===== config.mk =====
export PLATFORM = ihp-sg13g2
export DESIGN_NAME = program_counter
export DESIGN_NICKNAME = d
export VERILOG_FILES = /design/src/rtl/program_counter.sv
export SDC_FILE = /design/constraint.sdc
export NUM_CORES = 1
export LEC_CHECK = 0
export BUFFER_PORTS_ARGS = -buffer_cell sg13g2_buf_4
export CAP_MARGIN = 30
export CORE_ASPECT_RATIO = 1.25
export CORE_UTILIZATION = 41
export DETAILED_ROUTE_END_ITERATION = 8
export PLACE_DENSITY_LB_ADDON = 0.12
export SYNTH_ARGS = -nofsm -noshare
export SYNTH_HDL_FRONTEND = slang
export SYNTH_SLANG_ARGS = --single-unit

===== constraint.sdc =====
create_clock -name clk -period 1.7 [get_ports clk]
set_clock_uncertainty 0.15 [all_clocks]
set_input_delay 0.255 -clock clk [delete_from_list [all_inputs] [get_ports clk]]
set_output_delay 0.255 -clock clk [all_outputs]
set_load 0.05 [all_outputs]

===== src/rtl/program_counter.sv =====
// Program counter / fetch sequencer for the Program1 core: IDLE/RUN/DONE control,
// branch-target selection from the LUT output, and a saturating retired-instruction count.
module program_counter #(
   parameter int              PC_W     = 10,
   parameter logic [PC_W-1:0] START_PC = '0,
   parameter int              CNT_W    = 16
) (
   input  logic             clk,
   input  logic             reset,
   input  logic             start,
   input  logic             stall,
   input  logic             halt,
   input  logic             branch_en,
   input  logic             branch_rel,
   input  logic [6:0]       lut_target,
   output logic [PC_W-1:0]  pc,
   output logic             busy,
   output logic             done,
   output logic [CNT_W-1:0] inst_count
);

   // Bit 0 of the state is busy and bit 1 is done, so both outputs come straight from flops.
   localparam logic [1:0] IDLE = 2'b00;
   localparam logic [1:0] RUN  = 2'b01;
   localparam logic [1:0] DONE = 2'b10;

   logic [1:0]       state_q, state_d;
   logic [PC_W-1:0]  pc_q, pc_d;
   logic [CNT_W-1:0] cnt_q, cnt_d;

   logic [PC_W+6:0]  absExt;
   logic [PC_W+6:0]  relExt;
   logic [PC_W-1:0]  branchPc;
   logic [CNT_W-1:0] cntInc;

   // Extending past PC_W and slicing back down covers both truncation and sign extension
   // for any PC_W; the relative add then wraps naturally at the PC width.
   assign absExt   = {{PC_W{1'b0}}, lut_target};
   assign relExt   = {{PC_W{lut_target[6]}}, lut_target};
   assign branchPc = branch_rel ? (pc_q + relExt[PC_W-1:0]) : absExt[PC_W-1:0];
   assign cntInc   = (cnt_q == {CNT_W{1'b1}}) ? cnt_q : cnt_q + 1'b1;

   always_comb begin
      state_d = state_q;
      pc_d    = pc_q;
      cnt_d   = cnt_q;
      case (state_q)
         RUN: begin
            if (stall) begin
               state_d = RUN;
            end else if (halt) begin
               state_d = DONE;
               cnt_d   = cntInc;
            end else if (branch_en) begin
               pc_d  = branchPc;
               cnt_d = cntInc;
            end else begin
               pc_d  = pc_q + 1'b1;
               cnt_d = cntInc;
            end
         end
         IDLE, DONE: begin
            if (start) begin
               state_d = RUN;
               pc_d    = START_PC;
               cnt_d   = '0;
            end
         end
         default: begin
            state_d = IDLE;
            pc_d    = START_PC;
            cnt_d   = '0;
         end
      endcase
   end

   always_ff @(posedge clk or posedge reset) begin
      if (reset) begin
         state_q <= IDLE;
         pc_q    <= START_PC;
         cnt_q   <= '0;
      end else begin
         state_q <= state_d;
         pc_q    <= pc_d;
         cnt_q   <= cnt_d;
      end
   end

   assign pc         = pc_q;
   assign busy       = state_q[0];
   assign done       = state_q[1];
   assign inst_count = cnt_q;

endmodule

==> metrics, run 1 <==
outcome=finished clean; Routed WL per cell=23.29 um; Antenna diodes=0; Critical Path RT=1640 ps; Core ar.=9787 um^2; die width=124.6 um; max-fanout violation count=0; Crit Path Category=reg2reg; Final #Nets=390; Yosys warning count=1; critical path arrival=1430 ps; CP Cell Sequence=nand4_1 > buf_1 > or2_2 > a21oi_2 > nand3_1 > a21o_1 > a21o_1; maximum VDD drop=0.004775 V; period utilization=87.88%; CP Max Fanout=6; Tmin final=1494 ps; Detailed Place HPWL=6978 um; first-pass GRT wire length=14,630 um; critical path's slowest cell=dfrbpq_1; gpl congestion=0.4647; CP Buf/Inv Count=1; vias after detailed routing=2,411; Setup Fix Bufs, Post-CTS=0; Worst Setup Start Kind=flop; Clk pwr share=10.3%; placed insts=368; first drt pass iteration count=4; Post-Synthesis Cells=318; Residual DRC=0; area growth from synthesis to layout=17.45%; cell mode on critical path=a21o_1; initial antenna violation count=0; Slew headroom=87.11%; Yosys reg bits=28; Final Non-Filler Cells=374; drt first-iter violations=132; power per cell area=491.0 nW/um^2; Setup violations, final=0; Ports=42; launching point of the worst reg2reg path=inst_count[2]; Starting Density=42.07%; post-route ant nets=0; wirelength, routed=8712 um; max_cap viols=0; Port Buf Inserts=41; area of the mapped netlist=4117 um^2; sequential area share after synthesis=33.32%; Reg clk slew, reported paths=50 ps; hold path startpoint=start; critical path's top delay family=simple AND/OR/NAND/NOR gates; # rows=29; Flop pwr share=47.5%; cell internal pwr=1504 uW; Netlist cell types=31; Switching Fraction=36.65%; slowest stage delay, CP=250 ps; post_cts resized=0; hold buffers post-CTS=0; Hold Crit Class=in2reg; Tap Count=0; Static Leakage=0.3294 uW; Max Transition Viols Final=0; crit end category=flop; largest net degree at the start of global routing=9; Die Ht=147.0 um; die area=18,320 um^2; deepest clock path buffer count=2; Hold Fails Final Rpt=0; Setup TNS Final=0 ps; Clock Latency Late Sink=190 ps; grt ovf=0; clk sinks=28; fraction of layout instances using a drive strength above 1=14.71%; CTS Buf Count=5; Comb pwr share=42.3%; clock root cell=buf_4; H-tree levels=2; via/cell ratio=6.447; Mean Syn Cell Area=12.95 um^2; RSZ-0062 raised after global routing=false; vias in the first global route=2,378; Mapped Nets=332; CTS tree=done; Pwr Total=2374 uW; final core utilization=49.41%; Overall Global Routing Usage=6.882%; top achievable clock speed=669.4 MHz; P_sw=870.2 uW; Worst-Margin Slew=323.2 ps; crit path launch=inst_count[2]
kinds of logic after synthesis:
| family | Yosys count | share of synthesized area (%) |
|---|---|---|
| compound gates | 109 | 26.44 |
| xor+xnor | 14 | 4.937 |
| buf+inv | 35 | 6.215 |
| flops | 28 | 33.32 |
| simple gates | 132 | 29.09 |
cell usage after synthesis:
cell / count / area, um^2
buf_8: 1 / 23.59
buf_1: 17 / 123.4
buf_4: 1 / 14.52
nor2_1: 17 / 123.4
a21oi_2: 1 / 14.52
nand4_1: 8 / 87.09
a21oi_1: 28 / 254.0
nor3_1: 13 / 117.9
dfrbpq_1: 28 / 1372
or2_2: 1 / 10.89
nor4_2: 2 / 43.55
and3_1: 4 / 50.80
or3_2: 1 / 14.52
xnor2_1: 9 / 130.6
nand3b_1: 4 / 50.80
a21o_1: 13 / 165.1
o21ai_1: 51 / 462.7
nand3_1: 21 / 190.5
and2_1: 5 / 45.36
or2_1: 5 / 45.36
nor4_1: 1 / 10.89
inv_1: 14 / 76.20
nor2_2: 1 / 10.89
or3_1: 2 / 25.40
a221oi_1: 5 / 72.58
xor2_1: 5 / 72.58
buf_2: 2 / 18.14
nand2_1: 31 / 225.0
nor2b_1: 6 / 54.43
a22oi_1: 11 / 119.3
nand2b_1: 10 / 90.72
final timing paths:
path                            endpoint  slack, ps  cells after the start
hold / removal                state_q[0]         80                      3
min in group asynchronous  inst_count[0]        260                      2
setup reg to reg           inst_count[8]        210                      7
hold reg to reg            inst_count[5]        170                      1
setup / recovery           inst_count[8]        210                      7
max in group asynchronous     state_q[0]        770                      4
per-stage QoR:
stage	setup WS (ps)	cell area [um^2]	hold WS, ps
6_report	206.1	4835	81.77
3_3_place_gp	141.9	4756	152.9
5_1_grt	76.09	4835	79.14
2_1_floorplan	70.78	4117	204.4
3_5_place_dp	108.0	4756	158.2
4_1_cts	125.2	4828	72.70
placed cells by master, fill, tap and decap left out:
master | Yosys | final
a21o_1 | 13 | 13
a21oi_1 | 28 | 28
a21oi_2 | 1 | 1
a221oi_1 | 5 | 5
a22oi_1 | 11 | 11
and2_1 | 5 | 5
and3_1 | 4 | 4
buf_1 | 17 | 28
buf_2 | 2 | 3
buf_4 | 1 | 46
dfrbpq_1 | 28 | 28
inv_1 | 14 | 14
nand2_1 | 31 | 31
nand2b_1 | 10 | 10
nand3_1 | 21 | 21
nand3b_1 | 4 | 4
nand4_1 | 8 | 8
nor2_1 | 17 | 17
nor2_2 | 1 | 1
nor2b_1 | 6 | 6
nor3_1 | 13 | 13
nor4_1 | 1 | 1
nor4_2 | 2 | 2
o21ai_1 | 51 | 51
or2_1 | 5 | 5
or2_2 | 1 | 1
or3_1 | 2 | 2
or3_2 | 1 | 1
xnor2_1 | 9 | 9
xor2_1 | 5 | 5
routing by layer:
layer | routed length, um | track usage (%)
Metal4 | 334 | 0
Metal5 | 0 | 0
Metal3 | 3453 | 9.577
Metal2 | 4924 | 19.23
layout make-up:
cell class	instances	area [um^2]
Inverter	14	76.20
Multi-Input combinational cell	255	2489
Timing Repair Buffer	72	825.6
Sequential cell	28	1372
Fill cell	617	4952
Clock buffer	5	72.58
power groups by stage:
stage	logic, uW	registers (uW)	clock network [uW]
6_report	1000	1130	243
5_1_grt	1110	1150	282
4_1_cts	1010	1130	255
3_5_place_dp	1010	1140	0
3_3_place_gp	1000	1140	0
2_1_floorplan	565	1280	0
worst reg2reg max path: cells and delay by family (launching register included):
kind | cells | stage delay, ps
AO/OA/AOI/OAI | 3 | 370
AND/OR/NAND/NOR | 3 | 470
flip-flops | 1 | 250
buffers and inverters | 1 | 140
flip-flops by register name, summed over array words and instances, names as in the netlist:
register	count
inst_count	16
pc	10
state_q	2
Power figures use the tool's default switching activity.
==> inputs of run 2 (changes only) <==
==> constraint.sdc (replaced) <==
create_clock -name clk -period 1.3 [get_ports clk]
set_clock_uncertainty 0.15 [all_clocks]
set_input_delay 0.195 -clock clk [delete_from_list [all_inputs] [get_ports clk]]
set_output_delay 0.195 -clock clk [all_outputs]
set_load 0.05 [all_outputs]
==> metrics, run 2 (synthesized netlist as in run 1, its figures left out) <==
worst r2r path cells=9 (+2); clk sinks=28 (unchanged); fraction of layout instances using a drive strength above 1=25.71% (+11 points); post-route ant nets=0 (unchanged); failing checks=setup timing; Reg clk slew, reported paths=60 ps (about the same); Pwr Total=3393 uW (+43%); Final WS setup=-72.85 ps (-278.9 ps); Slew headroom=89.81% (+2.7 points); maximum VDD drop=0.004195 V (-12%); Final #Nets=468 (+20%); # rows=29 (unchanged); Worst-Margin Slew=255.5 ps (-67.77 ps); largest net degree at the start of global routing=9 (unchanged); initial antenna violation count=0 (unchanged); area growth from synthesis to layout=36.93%; die area=18,320 um^2 (unchanged); Starting Density=42.07% (unchanged); die width=124.6 um (unchanged); Tmin final=1373 ps (-121.1 ps); Die Ht=147.0 um (unchanged); most frequent cells in the layout=buf_1 (83), o21ai_1 (51), buf_4 (49); H-tree levels=2 (unchanged); top achievable clock speed=728.4 MHz (+8.8%); grt ovf=0 (unchanged); first-pass GRT wire length=16,010 um (+9.4%); Hold Crit Class=in2reg; Metal3 global-route usage=9.732% (+0.16 points); CP Max Fanout=5 (-1); gpl congestion=0.4658 (+0.24%); hold buffers post-CTS=0 (unchanged); Overall Global Routing Usage=7.497% (+0.61 points); Ports=42 (unchanged); Most Used Layer, Global Route=Metal2; Fillers=595 (-3.6%); Port Buf Inserts=41 (unchanged); Hold Fails Final Rpt=0 (unchanged); Max Transition Viols Final=0 (unchanged); wirelength, routed=9921 um (+14%); clock root cell=buf_4; Setup TNS Final=-756.6 ps (-756.6 ps); Detailed Place HPWL=7938 um (+14%); outcome=finished, violations left; first drt pass iteration count=4 (unchanged); vias after detailed routing=2,710 (+12%); crit end category=flop; vias in the first global route=2,582 (+8.6%); drt first-iter violations=215 (+63%); period utilization=105.6% (+18 points); Worst Setup Start Kind=flop; Antenna diodes=0 (unchanged); deepest clock path buffer count=2 (unchanged); commonest non-fill, non-tap cell in the layout=buf_1; Static Leakage=0.2866 uW (-13%); Tap Count=0 (unchanged); RSZ-0062 raised after global routing=true; max_cap viols=0 (unchanged); Setup violations, final=19 (+19); CTS Buf Count=5 (unchanged); Core ar.=9787 um^2 (unchanged); critical path arrival=1300 ps (-130 ps); Crit Path Category=reg2reg; power per cell area=601.8 nW/um^2 (+23%); Critical Path RT=1230 ps (-410 ps); max-fanout violation count=0 (unchanged); Routed WL per cell=21.80 um (-6.4%); Metal4 usage=0% (unchanged); Metal2 Usage GRT=21.89% (+2.7 points); hold path depth=3 (unchanged); via/cell ratio=5.956 (-7.6%); max reg flops=16 (unchanged); Residual DRC=0 (unchanged); CTS tree=done; Clock Latency Late Sink=200 ps (about the same)
[run 2: changes by cell type in the layout (fill, tap and decap cells not counted), sizes merged]
cell / before / now
buf: 77 / 158
[run 2: repair_timing]
item	in CTS	in global routing
pin swaps	11	29
gates resized for setup	13	15
setup endpoints to repair	18	24
endpoints found under the hold margin	0	0
setup buffers	5	12
[run 2: where the power goes]
group	switching [uW]	internal, uW	total (uW)
Clock	194	169	363
Sequential	100	1380	1480
Combinational	942	612	1550
[run 2: cell type report]
| cell class | instances | area [um^2] | share of cell area [%] |
|---|---|---|---|
| inverters | 14 | 76.20 | 1.352 |
| repair buffers | 150 | 1499 | 26.59 |
| flip-flops and latches | 28 | 1410 | 25.01 |
| clock buffers | 8 | 94.35 | 1.674 |
| multi-input cells | 255 | 2558 | 45.38 |
[run 2: per-layer routing]
metal / vias up / wire (um)
Metal1: 1431 / -
Metal2: 1216 / 5759
Metal3: 63 / 3740
Metal4: 0 / 422
Metal5: - / 0
[run 2: worst max-delay path: stages, from the launching register on]
cell	delay, ps
dfrbpq_2	210
a22oi_1	110
buf_2	120
nor2_2	30
a221oi_1	150
buf_2	150
buf_2	90
xnor2_1	80
a21oi_1	70
o21ai_1	80
[run 2: final timing paths]
path	startpoint	to	slack [ps]
max in group asynchronous	reset	state_q[0]	500
hold / removal	start	state_q[0]	30
setup / recovery	pc[1]	pc[4]	-70
setup reg to reg	pc[1]	pc[4]	-70
min in group asynchronous	reset	inst_count[7]	200
hold reg to reg	inst_count[14]	inst_count[14]	200
[run 2: through the flow]
stage               worst slack, ps  util, %  hold WS (ps)  std cells  cell area [um^2]
finish                       -72.85    57.60         27.67        455              5637
global placement             -128.5    54.32         159.8        432              5316
detailed placement           -139.8    54.32         172.3        432              5316
global route                 -175.7    57.60         23.10        455              5637
CTS                          -74.84    56.19         10.72        445              5499
floorplan                    -172.6        -         144.4        318              4179
==> inputs of run 3 (changes only) <==
--- a/config.mk
+++ b/config.mk
@@ -10,7 +10,9 @@
 export CORE_ASPECT_RATIO = 1.25
 export CORE_UTILIZATION = 41
 export DETAILED_ROUTE_END_ITERATION = 8
-export PLACE_DENSITY_LB_ADDON = 0.12
+export GPL_ROUTABILITY_DRIVEN = 0
+export HOLD_SLACK_MARGIN = 0.15
+export PLACE_DENSITY_LB_ADDON = 0.2
 export SYNTH_ARGS = -nofsm -noshare
 export SYNTH_HDL_FRONTEND = slang
 export SYNTH_SLANG_ARGS = --single-unit
==> metrics, run 3 (synthesized netlist as in run 1, its figures left out) <==
outcome=finished, violations left; failing checks=setup timing; Metal4 routed WL=549 um (+30%); clock root cell=buf_4; first drt pass iteration count=4 (unchanged); Final Non-Filler Cells=446 (-2.0%); Metal3 WL=3674 um (-1.8%); power per cell area=598.4 nW/um^2 (-0.57%); period utilization=108.5% (+2.9 points); Port Buf Inserts=41 (unchanged); max-fanout violation count=0 (unchanged); crit end category=flop; grt ovf=0 (unchanged); Die Ht=147.0 um (unchanged); deepest clock path buffer count=2 (unchanged); clk sinks=28 (unchanged); via/cell ratio=6.137 (+3.0%); hold path depth=4 (+1); Tmin final=1410 ps (+37.51 ps); worst r2r path cells=8 (-1); CP Max Fanout=7 (+2); Setup violations, final=16 (-3); placed insts=422 (-2.3%); Ports=42 (unchanged); top achievable clock speed=709.0 MHz (-2.7%); Critical Path RT=1230 ps (about the same); WL Metal2=5879 um (+2.1%); fin area=5663 um^2 (+0.45%); first-pass GRT wire length=15,800 um (-1.3%); vias after detailed routing=2,737 (+1.0%); Max Transition Viols Final=0 (unchanged); vias in the first global route=2,523 (-2.3%); H-tree levels=2 (unchanged); Antenna diodes=0 (unchanged); max_cap viols=0 (unchanged); Final WS setup=-110.4 ps (-37.51 ps); largest net degree at the start of global routing=9 (unchanged); hold path startpoint=branch_en; Worst-Margin Slew=227.6 ps (-27.88 ps); Clock Latency Late Sink=200 ps (about the same); area growth from synthesis to layout=37.55%; fraction of layout instances using a drive strength above 1=25.56% (-0.15 points); Static Leakage=0.2866 uW (about the same); Detailed Place HPWL=7735 um (-2.6%); Residual DRC=0 (unchanged); r2r setup slk=-110 ps (-40 ps); Tap Count=0 (unchanged); Hold Crit Class=in2reg; maximum VDD drop=0.005902 V (+41%); register area=1410 um^2 (unchanged); Routed WL per cell=22.65 um (+3.9%); initial antenna violation count=0 (unchanged); RR Endpoint=pc[6]; max reg flops=16 (unchanged); Hold Fails Final Rpt=0 (unchanged); Overall Global Routing Usage=7.452% (-0.045 points); commonest non-fill, non-tap cell in the layout=buf_1; placed instance area=5229 um^2 (-1.6%); die area=18,320 um^2 (unchanged); Multi-input gate area=2576 um^2 (+0.71%); Slew headroom=90.92% (+1.1 points); hold path endpoint=pc[7]; Core ar.=9787 um^2 (unchanged); Reg clk slew, reported paths=60 ps (about the same); wirelength, routed=10,100 um (+1.8%); Final #Nets=459 (-1.9%); launching point of the worst reg2reg path=pc[1]; most frequent cells in the layout=buf_1 (75), o21ai_1 (51), buf_4 (48); Fillers=584 (-1.8%); critical path arrival=1340 ps (+40 ps); CTS Buf Count=5 (unchanged); post-route ant nets=0 (unchanged); drt first-iter violations=172 (-20%); Starting Density=42.07% (unchanged); Worst Setup Start Kind=flop; die width=124.6 um (unchanged); final core utilization=57.86% (+0.26 points); CTS tree=done; RSZ-0062 raised after global routing=true; Crit Path Category=reg2reg; # rows=29 (unchanged)
## run 3: cell types whose count changed in the layout (fill, tap and decap cells not counted), moves of 2 or more
cell / delta
buf_2: -8
buf_8: +3
buf_1: -8
nor3_1: -2
dlygate4sd3_1: +5
nor3_2: +2
## run 3: worst max-delay path by stage
stage                     slack [ps]           from    end
after detailed placement        -200  lut_target[1]  pc[6]
after global placement          -140  lut_target[1]  pc[6]
after floorplan                 -170          pc[0]  pc[7]
final                           -110          pc[1]  pc[6]
after global routing            -200          pc[1]  pc[6]
after CTS                        -90          pc[1]  pc[6]
## run 3: layout make-up
class                   instances  area share [%]
clock buffers                   8           1.666
multi-input cells             255           45.50
inverters                      14           1.346
repair buffers                141           26.59
flip-flops and latches         28           24.90
## run 3: repair_timing
action                                 CTS  global route
setup endpoints to repair               20            25
pin swaps                               20            26
endpoints found under the hold margin    4             0
cloned                                   0             0
resized for setup                        9            26
hold buffers                             6             0
setup buffers                            8             9
## run 3: where the power goes
part           internal, uW  switching [uW]
Combinational           615             927
Sequential             1380             104
Clock                   169             197
Total                  2160            1230
## run 3: metal layers
layer | global-route usage, % | part of all wire, %
Metal2 | 22.28 | 58
Metal3 | 9.131 | 36
Metal4 | 0.2087 | 5.4
Metal5 | 0 | 0
## run 3: critical path, cell delays in order (launching register included)
cell and delay [ps]:
dfrbpq_2 210, buf_1 90, buf_8 80, and3_2 170, a21oi_1 70, o21ai_1 100
nand4_1 190, nor3_2 130, a22oi_1 90
## run 3: through the flow
| stage | setup TNS [ps] | hold slack [ps] | setup WS [ps] | power [uW] |
|---|---|---|---|---|
| after floorplan | -2358 | 144.4 | -172.6 | 2467 |
| after global placement | -640.1 | 148.5 | -141.9 | 2947 |
| after detailed placement | -1104 | 158.4 | -204.3 | 2956 |
| after CTS | -533.9 | 157.0 | -88.21 | 3359 |
| after global routing | -2501 | 177.1 | -204.0 | 3575 |
| final | -715.4 | 158.6 | -110.4 | 3388 |
